**src/rtl/wtm_dot_accumulator.sv**
```systemverilog
// wtm_dot_accumulator
// Sums LEN consecutive valid products from the Wallace-tree multiplier into one
// dot-product result. Each result goes out through a ready/valid register.
// Partial sums saturate, and the saturation is remembered until the dot product completes.
// A finished result that arrives while the output register is still full is dropped.
// A dropped result sets a sticky flag, because the multiplier cannot stall.

module wtm_dot_accumulator #(
    parameter int PW    = 64,
    parameter int AW    = 72,
    parameter int LEN_W = 8
) (
    input  logic             clk,
    input  logic             rstn,
    input  logic             prod_valid,
    input  logic [PW-1:0]    prod,
    input  logic [LEN_W-1:0] len,
    input  logic             clear,
    output logic             res_valid,
    input  logic             res_ready,
    output logic [AW-1:0]    res,
    output logic             res_sat,
    output logic             busy,
    output logic             lost_err
);

    typedef enum logic {
        IDLE,
        ACC
    } state_t;

    state_t             state, state_nxt;
    logic [AW-1:0]      acc, acc_nxt;
    logic [LEN_W-1:0]   cnt, cnt_nxt;
    logic [LEN_W-1:0]   tgt, tgt_nxt;
    logic               sat_acc, sat_acc_nxt;
    logic               done;

    logic [AW:0]        cand;
    logic [LEN_W-1:0]   len_eff;
    logic               sat_now;
    logic [AW-1:0]      result;

    // One extra bit catches the carry out of the accumulator.
    // A length of zero is treated as a single-product dot product.
    assign cand    = {1'b0, acc} + (AW+1)'(prod);
    assign len_eff = (len == '0) ? LEN_W'(1) : len;
    assign sat_now = sat_acc | cand[AW];
    assign result  = sat_now ? {AW{1'b1}} : cand[AW-1:0];
    assign busy    = (state == ACC);

    // Accumulator state register; reset discards any partial dot product
    always_ff @(posedge clk or negedge rstn) begin
        if (!rstn) begin
            state   <= IDLE;
            acc     <= '0;
            cnt     <= '0;
            tgt     <= '0;
            sat_acc <= 1'b0;
        end else begin
            state   <= state_nxt;
            acc     <= acc_nxt;
            cnt     <= cnt_nxt;
            tgt     <= tgt_nxt;
            sat_acc <= sat_acc_nxt;
        end
    end

    // Next-state logic: clear beats products; the last product raises done
    always_comb begin
        state_nxt   = state;
        acc_nxt     = acc;
        cnt_nxt     = cnt;
        tgt_nxt     = tgt;
        sat_acc_nxt = sat_acc;
        done        = 1'b0;
        if (clear) begin
            state_nxt   = IDLE;
            acc_nxt     = '0;
            cnt_nxt     = '0;
            sat_acc_nxt = 1'b0;
        end else if (prod_valid) begin
            case (state)
                IDLE: begin
                    tgt_nxt = len_eff;
                    if (len_eff == LEN_W'(1)) begin
                        done = 1'b1;
                    end else begin
                        acc_nxt   = AW'(prod);
                        cnt_nxt   = LEN_W'(1);
                        state_nxt = ACC;
                    end
                end
                ACC: begin
                    if (cnt == tgt - LEN_W'(1)) begin
                        done        = 1'b1;
                        acc_nxt     = '0;
                        cnt_nxt     = '0;
                        sat_acc_nxt = 1'b0;
                        state_nxt   = IDLE;
                    end else begin
                        acc_nxt     = cand[AW] ? {AW{1'b1}} : cand[AW-1:0];
                        sat_acc_nxt = sat_now;
                        cnt_nxt     = cnt + LEN_W'(1);
                    end
                end
                default: begin
                    state_nxt = IDLE;
                end
            endcase
        end
    end

    // Output register: load if free or being drained, else drop and flag the loss
    always_ff @(posedge clk or negedge rstn) begin
        if (!rstn) begin
            res       <= '0;
            res_sat   <= 1'b0;
            res_valid <= 1'b0;
            lost_err  <= 1'b0;
        end else begin
            if (done) begin
                if (!res_valid || res_ready) begin
                    res       <= result;
                    res_sat   <= sat_now;
                    res_valid <= 1'b1;
                end else begin
                    lost_err  <= 1'b1;
                end
            end else if (res_valid && res_ready) begin
                res_valid <= 1'b0;
            end
            if (clear) begin
                lost_err <= 1'b0;
            end
        end
    end

endmodule

```
**config.mk**
```make
export PLATFORM = asap7
export DESIGN_NAME = wtm_dot_accumulator
export DESIGN_NICKNAME = d
export VERILOG_FILES = /design/src/rtl/wtm_dot_accumulator.sv
export SDC_FILE = /design/constraint.sdc
export NUM_CORES = 1
export LEC_CHECK = 0
export BUFFER_PORTS_ARGS = -buffer_cell BUFx2_ASAP7_75t_R
export CAP_MARGIN = 25
export CORE_MARGIN = 1
export CORE_UTILIZATION = 55
export CORNER = TC
export CTS_CLUSTER_DIAMETER = 40
export CTS_CLUSTER_SIZE = 10
export DETAILED_ROUTE_END_ITERATION = 7
export PLACE_DENSITY = 0.81
export SYNTH_ARGS = -nofsm -noshare
export SYNTH_HDL_FRONTEND = slang
export SYNTH_SLANG_ARGS = --single-unit
```
**constraint.sdc**
```tcl
# times in ps, capacitances in fF
create_clock -name clk -period 1070 [get_ports clk]
set_clock_uncertainty 5 [all_clocks]
set_input_delay 53.5 -clock clk [delete_from_list [all_inputs] [get_ports clk]]
set_output_delay 53.5 -clock clk [all_outputs]
set_load 3 [all_outputs]
```
==> impl_metrics.csv, run 1 <==
group,metric,value,unit
placed_design,globalplace.congestion,0.625,
clocking,clockRootBuffer,"BUFx4",
logic_synthesis,synth.yosys.seq_area_share,30.4,%
layout,layout.filler_cells,2003,
clocking,worstSkewPairLatency,93,ps
pwr,power.share.sequential,31.1,%
layout,layout.cell_area.non_filler,233,sq um
floorplan,die-height,21.3,um
setup_path,ff2ff_setup_slack,403,ps
layout,antenna-diode-count,0,
floorplan,fp.dieW,21.3,um
logic_synthesis,synth.ff_latch_count,165,
timing,grt_setup_unrepaired,"no",
detailed_routing,drc,0,
timing,timing.final.setup_violations,0,
pwr,combinationalPowerShare,44.8,%
run_status,status,"complete, no violations",
detailed_routing,route.layer.m2.wl,1.70,mm
clocking,clock_tree.buffer_depth,2,
detailed_routing,routed_wire_length_per_instance,2.41,um
placed_design,detailed_place.area,222,sq um
detailed_routing,drt_first_iter_violations,530,
pwr,power_per_cell_area,2750,nW/um^2
clocking,cts-htree-levels,4,
logic_synthesis,synthesis.yosys.warnings,1,
setup_path,critical_path.max_fanout,68,
logic_synthesis,synth_ff_type,"DFFASRHQNx1",
pwr,power_switching,0.241,mW
pwr,cellInternalPower,0.397,mW
min_path,worst_hold_path_type,"input port to register",
setup_path,worstRegToRegCells,14,
detailed_routing,route.m3.wl,2.53,mm
timing,finalWorstPathRequiredPeriod,667,ps
clocking,clkSlewWorstSetupHoldPaths,17,ps
grt,grt-ovfl-total,0,
logic_synthesis,synthDistinctLibCells,46,
layout,final_cell_utilization_of_the_core,62.9,%
detailed_routing,postRouteWirelength,4.96,mm
layout,finalNetCount,1983,
layout,synthToLayoutAreaGrowth,13.2,%
logic_synthesis,async_flop_share,100,%
timing,timing_worst_slew_pin_value,288,ps
detailed_routing,top_layer,"M5",
grt,pin_count_of_the_biggest_net_entering_global_routing,98,
timing,share_of_the_clock_period_used_by_the_worst_path_after_layout,62.3,%
layout,layout-drive-gt1-share,39.9,%
placed_design,dpl.hpwl,3.69,mm
floorplan,die_footprint,455,sq um
pwr,switching_share,37.8,%
floorplan,io-pin-count,153,
clocking,tritoncts.num_buffers,17,
grt,grt_pass1_wl,7.71,mm
placed_design,io_buffers,152,
pwr,total_leakage_power,184,nW
timing,timing.max_slew.rel_slack,10.1,%
detailed_routing,detail_route.first_pass.iterations,5,
timing,clock.fmax,1500,MHz
grt,grt_use_total,13.1,%
timing,finalHoldViolCount,0,
detailed_routing,via_per_inst,8.15,
logic_synthesis,netlist_instances,1561,
setup_path,worst-setup-path-type,"register to register",
clocking,cts_tree,"done",
layout,seq_area,62.5,sq um
timing,hold_slack,6.28,ps
setup_path,cp_data_required_time,1145,ps
pwr,clockPowerShare,24.2,%
floorplan,initial_utilization,55.6,%
detailed_routing,ant_nets,0,
timing,fin_tns_setup,0,ps
setup_path,critical_path.startpoint_type,"register",
floorplan,num_rows,71,
grt,number_of_global_route_vias_before_repair,15000,
job,cap_viol_max_count,0,
timing,slew_violations,0,
min_path,whs_path_depth,3,
setup_path,endpoint_kind,"register",
detailed_routing,route.vias.total,16800,
detailed_routing,route.m4.wl,560,um
logic_synthesis,postSynthAreaPerCell,0.132,sq um
clocking,clock_sinks,165,
setup_path,arrival,742,ps
floorplan,core_area,370,sq um
logic_synthesis,post_syn_area,206,sq um
pwr,vdd_drop_max,1.04,mV
layout,multiInputGateArea,128,sq um
cell families after synthesis:
kind of cell | after synthesis | share of synthesized area [%]
AO/OA/AOI/OAI | 469 | 27.4
XOR/XNOR | 139 | 10.9
adder cells (fa/ha/maj) | 26 | 1.70
buffers and inverters | 249 | 7.09
flip-flops | 165 | 30.4
other | 1 | 0.0213
AND/OR/NAND/NOR | 512 | 22.5
worst max-delay path: stages (launching register included):
cell and delay, ps:
DFFASRHQNx1 66, INVx1 20, NAND2x1 21, FAx1 27, MAJx2 37, OA211x2 33, OA21x2 29, AO211x2 28
AO21x2 35, AOI21x1 19, OA211x2 44, OR2x2 96, BUFx6f 66, AND4x1 57, AOI21x1 11
registers in the layout (all words and copies together), names as in the netlist:
| signal | flops |
|---|---|
| acc | 72 |
| res | 72 |
| cnt | 8 |
| tgt | 8 |
| busy | 1 |
| lost_err | 1 |
| res_sat | 1 |
| res_valid | 1 |
| sat_acc | 1 |
cells in the final DEF (no fill, tap or decap), drive strengths merged, types with 4 or more instances in the layout:
| cell | Yosys | final |
|---|---|---|
| AND2 | 164 | 164 |
| AND3 | 114 | 114 |
| AND4 | 59 | 59 |
| AO21 | 141 | 141 |
| AO22 | 17 | 17 |
| AO221 | 86 | 86 |
| AO31 | 5 | 5 |
| AO32 | 12 | 12 |
| AOI21 | 62 | 62 |
| AOI211 | 5 | 5 |
| AOI22 | 16 | 16 |
| AOI221 | 4 | 4 |
| BUF | 76 | 258 |
| DFFASRHQN | 165 | 165 |
| INV | 173 | 180 |
| MAJ | 25 | 25 |
| NAND2 | 74 | 74 |
| NOR2 | 22 | 22 |
| OA21 | 41 | 41 |
| OA211 | 40 | 40 |
| OA22 | 13 | 13 |
| OA31 | 4 | 4 |
| OAI21 | 14 | 14 |
| OR2 | 43 | 43 |
| OR3 | 18 | 18 |
| OR4 | 12 | 12 |
| TIEHI | 1 | 165 |
| XNOR2 | 127 | 127 |
| XOR2 | 12 | 12 |
power by group through the flow:
stage	clock, mW	sequential [mW]	combinational [mW]
floorplan	0	0.197	0.230
global placement	0	0.202	0.276
detailed placement	0	0.202	0.279
CTS	0.155	0.198	0.284
global route	0.161	0.200	0.298
finish	0.154	0.199	0.286
synthesized netlist by cell type, types with 5 or more instances:
master	instances	area [sq um]
INVx1	173	7.57
DFFASRHQNx1	165	62.5
AND2x2	163	14.3
AO21x1	140	12.2
XNOR2x2	120	19.2
AND3x1	113	9.89
NAND2x1	74	6.47
AO221x1	66	9.62
BUFx2	64	4.67
AOI21x1	62	7.23
AND4x1	59	6.02
OR2x2	43	3.76
OA21x2	41	4.18
OA211x2	40	4.67
MAJx2	25	3.28
NOR2x1	22	1.92
AO221x2	20	3.21
OR3x1	18	1.57
AO22x1	17	2.23
AOI22x1	16	2.33
OAI21x1	14	1.63
OA22x2	13	1.90
AO32x1	12	1.40
OR4x1	12	1.22
XOR2x2	12	1.92
XNOR2x1	7	1.22
BUFx12f	6	1.57
AO31x2	5	1.17
AOI211x1	5	0.875
stage by stage:
| step | setup slack [ps] | power, mW | cells |
|---|---|---|---|
| after floorplan | 578 | 0.427 | 1725 |
| after global placement | 430 | 0.477 | 1951 |
| after detailed placement | 425 | 0.480 | 1951 |
| after CTS | 418 | 0.637 | 2044 |
| after global routing | 387 | 0.659 | 2058 |
| final | 403 | 0.639 | 2058 |
repair_timing:
action                                  CTS  global route
endpoints found under the hold margin   121            16
hold buffers                             63            14
endpoints found under the setup margin    0             0
setup buffers                             0             0
resized for setup                         0             0
path summary, 6_finish.rpt:
check / startpoint / end
max: acc[0]$_DFFE_PN0P_ / res[8]$_DFFE_PN0P_
min: prod[14] / acc[14]$_DFFE_PN0P_
max reg2reg: acc[0]$_DFFE_PN0P_ / res[8]$_DFFE_PN0P_
min reg2reg: res[50]$_DFFE_PN0P_ / res[50]$_DFFE_PN0P_
max in group asynchronous: rstn / acc[7]$_DFFE_PN0P_
min in group asynchronous: rstn / res[45]$_DFFE_PN0P_
metal layers:
layer,vias to the layer above,GRT usage [%]
M1,6053,-
M2,9239,29.6
M3,1321,27.4
M4,152,3.51
M5,0,3.16
M6,0,0
M7,-,0
final cells by class:
| class | count | area share [%] |
|---|---|---|
| tie cells | 165 | 3.10 |
| flip-flops and latches | 165 | 26.9 |
| clock buffers | 21 | 1.69 |
| clock inverters | 9 | 0.545 |
| inverters | 173 | 3.25 |
| well taps | 142 | 1.78 |
| repair buffers | 237 | 7.55 |
| multi-input cells | 1146 | 55.2 |
Power figures use the tool's default switching activity.
==> run 2, diff against run 1 <==
--- a/config.mk
+++ b/config.mk
@@ -13,7 +13,7 @@
 export CTS_CLUSTER_DIAMETER = 40
 export CTS_CLUSTER_SIZE = 10
 export DETAILED_ROUTE_END_ITERATION = 7
-export PLACE_DENSITY = 0.81
+export PLACE_DENSITY = 0.83
 export SYNTH_ARGS = -nofsm -noshare
 export SYNTH_HDL_FRONTEND = slang
 export SYNTH_SLANG_ARGS = --single-unit
==> constraint.sdc (replaced) <==
# times in ps, capacitances in fF
create_clock -name clk -period 550 [get_ports clk]
set_clock_uncertainty 5 [all_clocks]
set_input_delay 27.5 -clock clk [delete_from_list [all_inputs] [get_ports clk]]
set_output_delay 27.5 -clock clk [all_outputs]
set_load 3 [all_outputs]
==> run 2 against run 1 <==
Effect of this change:
- utilization up 2.7 points
- first-iteration DRC count grew 14%
- clock power is 110% higher
- critical endpoint is now acc[12]$_DFFE_PN0P_
- largest cell class unchanged
- highest routed layer is now M7
==> impl_metrics.csv, run 2 (synthesized netlist as in run 1, its figures left out) <==
group,metric,value,unit
grt,grt_use_total,13.5,%
clocking,clock_tree.buffer_depth,2,
setup_path,ff2ff_setup_slack,13,ps
placed_design,dpl.hpwl,3.80,mm
detailed_routing,via_per_inst,8.02,
floorplan,die-height,21.3,um
timing,finalHoldViolCount,0,
setup_path,critical_path.max_fanout,31,
placed_design,globalplace.congestion,0.642,
pwr,vdd_drop_max,2.04,mV
setup_path,worst-setup-path-type,"register to register",
layout,synthToLayoutAreaGrowth,18.0,%
pwr,overall_power_consumption,1.29,mW
timing,hold_slack,2.82,ps
detailed_routing,ant_nets,0,
placed_design,io_buffers,152,
pwr,total_leakage_power,195,nW
run_status,status,"complete, no violations",
detailed_routing,route.vias.total,17400,
layout,layout.cells.most_common,"BUFx2",
timing,share_of_the_clock_period_used_by_the_worst_path_after_layout,97.6,%
layout,layout-drive-gt1-share,43.4,%
setup_path,cp.buffers_inverters,2,
clocking,cts-htree-levels,4,
grt,grt_pass1_wl,7.95,mm
timing,fin_tns_setup,0,ps
layout,layout.filler_cells,1927,
layout,antenna-diode-count,0,
setup_path,cp_data_required_time,615,ps
detailed_routing,drt_first_iter_violations,605,
setup_path,endpoint_kind,"register",
layout,finalNetCount,2097,
clocking,worstSkewPairLatency,98,ps
detailed_routing,routed_wire_length_per_instance,2.37,um
clocking,clock_sinks,165,
floorplan,die_footprint,455,sq um
timing,clock.fmax,1860,MHz
setup_path,timing.critical_path.slowest_stage_cell,"DFFASRHQNx1",
setup_path,worstRegToRegCells,14,
timing,timing.final.setup_violations,0,
timing,grt_setup_unrepaired,"no",
timing,timing_worst_slew_pin_value,204,ps
clocking,tritoncts.num_buffers,17,
detailed_routing,detail_route.first_pass.iterations,4,
timing,slew_violations,0,
pwr,power_per_cell_area,5310,nW/um^2
setup_path,worstReg2RegStart,"acc[0]$_DFFE_PN0P_",
min_path,worstHoldEndpoint,"acc[42]$_DFFE_PN0P_",
floorplan,num_rows,71,
floorplan,initial_utilization,55.6,%
setup_path,delay_of_the_slowest_cell_on_the_worst_path,67,ps
floorplan,core_area,370,sq um
timing,finalWorstPathRequiredPeriod,537,ps
setup_path,regToRegEndpoint,"acc[12]$_DFFE_PN0P_",
grt,number_of_global_route_vias_before_repair,15500,
layout,largest_registers,"acc: 72 flops, res: 72 flops",
setup_path,crit_family,"compound AO/OA/AOI/OAI gates",
clocking,cts_tree,"done",
layout,final_cell_mix,"BUFx2 (332), INVx1 (173), DFFASRHQNx1 (165), TIEHIx1 (165), AND2x2 (163)",
min_path,min-delay-start,"prod[42]",
clocking,clkSlewWorstSetupHoldPaths,18,ps
min_path,worst_hold_path_type,"input port to register",
setup_path,critical_path.startpoint_type,"register",
timing,timing.max_slew.rel_slack,36.2,%
job,cap_viol_max_count,0,
setup_path,arrival,602,ps
grt,grt-ovfl-total,0,
clocking,clockRootBuffer,"BUFx4",
min_path,whs_path_depth,5,
grt,pin_count_of_the_biggest_net_entering_global_routing,76,
detailed_routing,drc,0,
floorplan,fp.dieW,21.3,um
floorplan,io-pin-count,153,
setup_path,path_cells,"INVx1, NAND2x1, FAx1, MAJx2, OA211x2, OA21x2, AO211x2, AO21x2, AOI21x1, OA211x2, OR2x6, BUFx5, NAND2x1, AO221x2",
detailed_routing,postRouteWirelength,5.16,mm
-- run 2: final cells by class --
cell class	count	area, sq um	area share, %
clock inverter	13	2.57	1.06
tie	165	7.22	2.98
sequential	165	62.5	25.8
inverter	173	7.57	3.12
multi-input combinational	1146	128	53.0
timing repair buffer	351	26.2	10.8
clock buffer	19	3.78	1.56
tap	142	4.14	1.71
-- run 2: worst max path at each step --
stage | from | to | cells past startpoint
floorplan | acc[0]$_DFFE_PN0P_ | acc[21]$_DFFE_PN0P_ | 17
global placement | acc[0]$_DFFE_PN0P_ | acc[20]$_DFFE_PN0P_ | 14
detailed placement | acc[0]$_DFFE_PN0P_ | acc[32]$_DFFE_PN0P_ | 14
CTS | acc[0]$_DFFE_PN0P_ | acc[10]$_DFFE_PN0P_ | 14
global route | acc[0]$_DFFE_PN0P_ | acc[12]$_DFFE_PN0P_ | 14
finish | acc[0]$_DFFE_PN0P_ | acc[12]$_DFFE_PN0P_ | 14
-- run 2: metrics by stage --
stage	area (sq um)	worst slack (ps)	cells	utilization, %
after floorplan	213	57.9	1725	-
after global placement	223	17.5	1960	60.3
after detailed placement	223	11.4	1960	60.3
after CTS	242	6.59	2166	65.4
after global routing	243	2.03	2174	65.6
final	243	13.2	2174	65.6
-- run 2: power by group --
part,switching (mW),internal (mW),total (mW)
sequential,0.0404,0.345,0.385
combinational,0.293,0.284,0.576
clock,0.167,0.160,0.327
total,0.500,0.789,1.29
-- run 2: worst reg2reg max path, delay by kind of cell (launching register included) --
kind,cells,stage delay [ps]
AO/OA/AOI/OAI,7,218
adder cells (fa/ha/maj),2,68
buffers and inverters,2,58
flip-flops,1,67
AND/OR/NAND/NOR,3,101
-- run 2: timing repair --
action                                 in CTS  in global routing
setup buffers                               0                  1
resized for setup                           0                  6
hold buffers                              174                  7
setup endpoints to repair                   0                 64
endpoints found under the hold margin     141                  7
-- run 2: metal layers --
layer	track usage, %	vias to the layer above	wire length, um
M7	0.0741	-	2
M6	0	2	0
M5	3.33	2	161
M4	3.29	152	612
M3	28.4	1490	2660
M2	30.5	9499	1720
M1	-	6282	-
==> run 3, diff against run 2 <==
--- a/config.mk
+++ b/config.mk
@@ -5,8 +5,7 @@
 export SDC_FILE = /design/constraint.sdc
 export NUM_CORES = 1
 export LEC_CHECK = 0
-export BUFFER_PORTS_ARGS = -buffer_cell BUFx2_ASAP7_75t_R
-export CAP_MARGIN = 25
+export BUFFER_PORTS_ARGS = -buffer_cell BUFx3_ASAP7_75t_R
 export CORE_MARGIN = 1
 export CORE_UTILIZATION = 55
 export CORNER = TC
==> constraint.sdc (replaced) <==
# times in ps, capacitances in fF
create_clock -name clk -period 550 [get_ports clk]
set_clock_uncertainty 5 [all_clocks]
set_input_delay 82.5 -clock clk [delete_from_list [all_inputs] [get_ports clk]]
set_output_delay 82.5 -clock clk [all_outputs]
set_load 3 [all_outputs]
==> run 3 against run 2 <==
Effect of this change:
- routed wire length down 4.2%
- worst setup slack better by 10 ps
- register-to-register slack better by 10 ps
- critical endpoint is now acc[42]$_DFFE_PN0P_
- die area unchanged
- clock power down 4%
- sequential power about the same
- global-route usage down 0.44 points
==> impl_metrics.csv, run 3 (synthesized netlist as in run 1, its figures left out) <==
group,metric,value,unit
detailed_routing,via_per_inst,8.19,
floorplan,fp.dieW,21.3,um
detailed_routing,route.m4.wl,580,um
placed_design,io_buffers,152,
grt,grt-ovfl-total,0,
layout,antenna-diode-count,0,
detailed_routing,postRouteWirelength,4.94,mm
setup_path,worstReg2RegStart,"acc[0]$_DFFE_PN0P_",
layout,final_cell_mix,"INVx1 (173), DFFASRHQNx1 (165), TIEHIx1 (165)",
layout,post_layout_nonfiller_instances,1997,
timing,fin_tns_setup,0,ps
setup_path,ff2ff_setup_slack,23,ps
setup_path,endpoint_kind,"register",
setup_path,cp_data_required_time,614,ps
detailed_routing,detail_route.first_pass.iterations,6,
placed_design,globalplace.congestion,0.662,
clocking,clock_sinks,165,
layout,layout.cell_area.non_filler,231,sq um
floorplan,io-pin-count,153,
min_path,worstHoldEndpoint,"tgt[2]$_DFFE_PN0P_",
timing,timing.max_slew.rel_slack,30.2,%
detailed_routing,route.layer.m2.wl,1.68,mm
clocking,clockRootBuffer,"BUFx4",
pwr,total_leakage_power,190,nW
timing,grt_setup_unrepaired,"no",
placed_design,cell_total_after_placement,1962,
layout,synthToLayoutAreaGrowth,12.4,%
layout,largest_registers,"acc: 72 flops, res: 72 flops",
layout,layout.filler_cells,1953,
setup_path,worst-setup-path-type,"register to register",
pwr,vdd_drop_max,2.39,mV
timing,clock.fmax,1900,MHz
job,cap_viol_max_count,0,
floorplan,die-height,21.3,um
timing,share_of_the_clock_period_used_by_the_worst_path_after_layout,95.8,%
detailed_routing,ant_nets,0,
clocking,cts_setup_buffers,0,
detailed_routing,route.vias.total,16400,
grt,grt_use_total,13.0,%
detailed_routing,drc,0,
clocking,cts-htree-levels,4,
timing,finalWorstPathRequiredPeriod,527,ps
setup_path,worstRegToRegCells,14,
run_status,status,"complete, no violations",
timing,timing.final.setup_violations,0,
detailed_routing,drt_first_iter_violations,556,
clocking,worstSkewPairLatency,91,ps
floorplan,die_footprint,455,sq um
grt,pin_count_of_the_biggest_net_entering_global_routing,88,
detailed_routing,routed_wire_length_per_instance,2.47,um
setup_path,regToRegEndpoint,"acc[42]$_DFFE_PN0P_",
setup_path,arrival,591,ps
clocking,cts_tree,"done",
pwr,power_per_cell_area,5470,nW/um^2
floorplan,num_rows,71,
layout,layout-drive-gt1-share,38.0,%
min_path,whs_path_depth,2,
clocking,clock_tree.buffer_depth,2,
grt,number_of_global_route_vias_before_repair,14900,
floorplan,core_area,370,sq um
placed_design,dpl.hpwl,3.79,mm
placed_design,detailed_place.area,225,sq um
timing,timing_worst_slew_pin_value,223,ps
clocking,clkSlewWorstSetupHoldPaths,17,ps
setup_path,critical_path.startpoint_type,"register",
detailed_routing,route.m3.wl,2.50,mm
floorplan,initial_utilization,55.6,%
min_path,min-delay-start,"len[2]",
layout,layout.cells.most_common,"INVx1",
clocking,tritoncts.num_buffers,17,
layout,finalNetCount,1920,
timing,finalHoldViolCount,0,
min_path,worst_hold_path_type,"input port to register",
grt,grt_pass1_wl,7.66,mm
timing,slew_violations,0,
setup_path,critical_path.max_fanout,41,
==> run 3: changes by cell type in the layout (fill, tap and decap cells not counted), moves of 2 or more <==
| cell | delta |
|---|---|
| BUFx2 | -329 |
| INVx4 | +3 |
| CKINVDCx5p33 | -2 |
| BUFx3 | +151 |
| BUFx6f | +2 |
| BUFx8 | +3 |
==> run 3: area by class of cell <==
| class | count | area (sq um) | area share, % |
|---|---|---|---|
| multi-input cells | 1146 | 128 | 55.6 |
| flip-flops and latches | 165 | 62.5 | 27.1 |
| repair buffers | 174 | 15.7 | 6.81 |
| inverters | 173 | 7.57 | 3.27 |
| tie cells | 165 | 7.22 | 3.12 |
| well taps | 142 | 4.14 | 1.79 |
| clock buffers | 21 | 4.10 | 1.77 |
| clock inverters | 11 | 1.30 | 0.562 |
==> run 3: metal layers <==
layer / track usage (%) / part of all wire, % / vias to the layer above
M7: 0 / 0 / -
M6: 0 / 0.020 / 0
M5: 3.62 / 3.6 / 2
M4: 3.29 / 12 / 170
M3: 27.0 / 51 / 1325
M2: 29.7 / 34 / 8925
M1: - / - / 5929
==> run 3: timing repair <==
action	4_1_cts	5_1_grt
hold endpoints to repair	9	1
endpoints found under the setup margin	0	7
gates resized for setup	0	1
hold buffers	2	1
==> run 3: worst max-delay path by stage <==
stage | startpoint | endpoint | slack [ps] | cells past startpoint
after CTS | acc[0]$_DFFE_PN0P_ | acc[21]$_DFFE_PN0P_ | 30 | 14
after global routing | acc[0]$_DFFE_PN0P_ | acc[41]$_DFFE_PN0P_ | 10 | 14
after floorplan | acc[0]$_DFFE_PN0P_ | acc[21]$_DFFE_PN0P_ | 58 | 17
after global placement | prod[0] | acc[21]$_DFFE_PN0P_ | 30 | 14
final | acc[0]$_DFFE_PN0P_ | acc[42]$_DFFE_PN0P_ | 23 | 14
after detailed placement | prod[0] | acc[22]$_DFFE_PN0P_ | 20 | 14
==> run 3: stage by stage <==
stage	setup slack [ps]	total power [mW]	hold WS, ps	util (%)
floorplan	57.9	0.830	50.2	-
global placement	29.8	0.944	52.5	61.0
detailed placement	19.5	0.950	52.9	61.0
CTS	30.1	1.26	1.48	62.5
global route	9.91	1.30	0.377	62.5
finish	23.2	1.26	7.62	62.5
==> run 3: report_power, final <==
group | internal, mW | switching (mW) | total, mW
sequential | 0.345 | 0.0404 | 0.386
clock | 0.164 | 0.150 | 0.314
combinational | 0.280 | 0.284 | 0.564
total | 0.789 | 0.475 | 1.26
==> run 3: worst max-delay path, stage by stage, from the launching register on <==
cell	delay [ps]
DFFASRHQNx1	68
INVx1	22
NAND2x1	15
FAx1	34
MAJx2	34
OA211x2	28
OA21x2	26
AO211x2	32
AO21x2	32
AOI21x1	19
OA211x2	37
OR2x6	36
BUFx10	33
NAND2x1	29
AO221x1	28
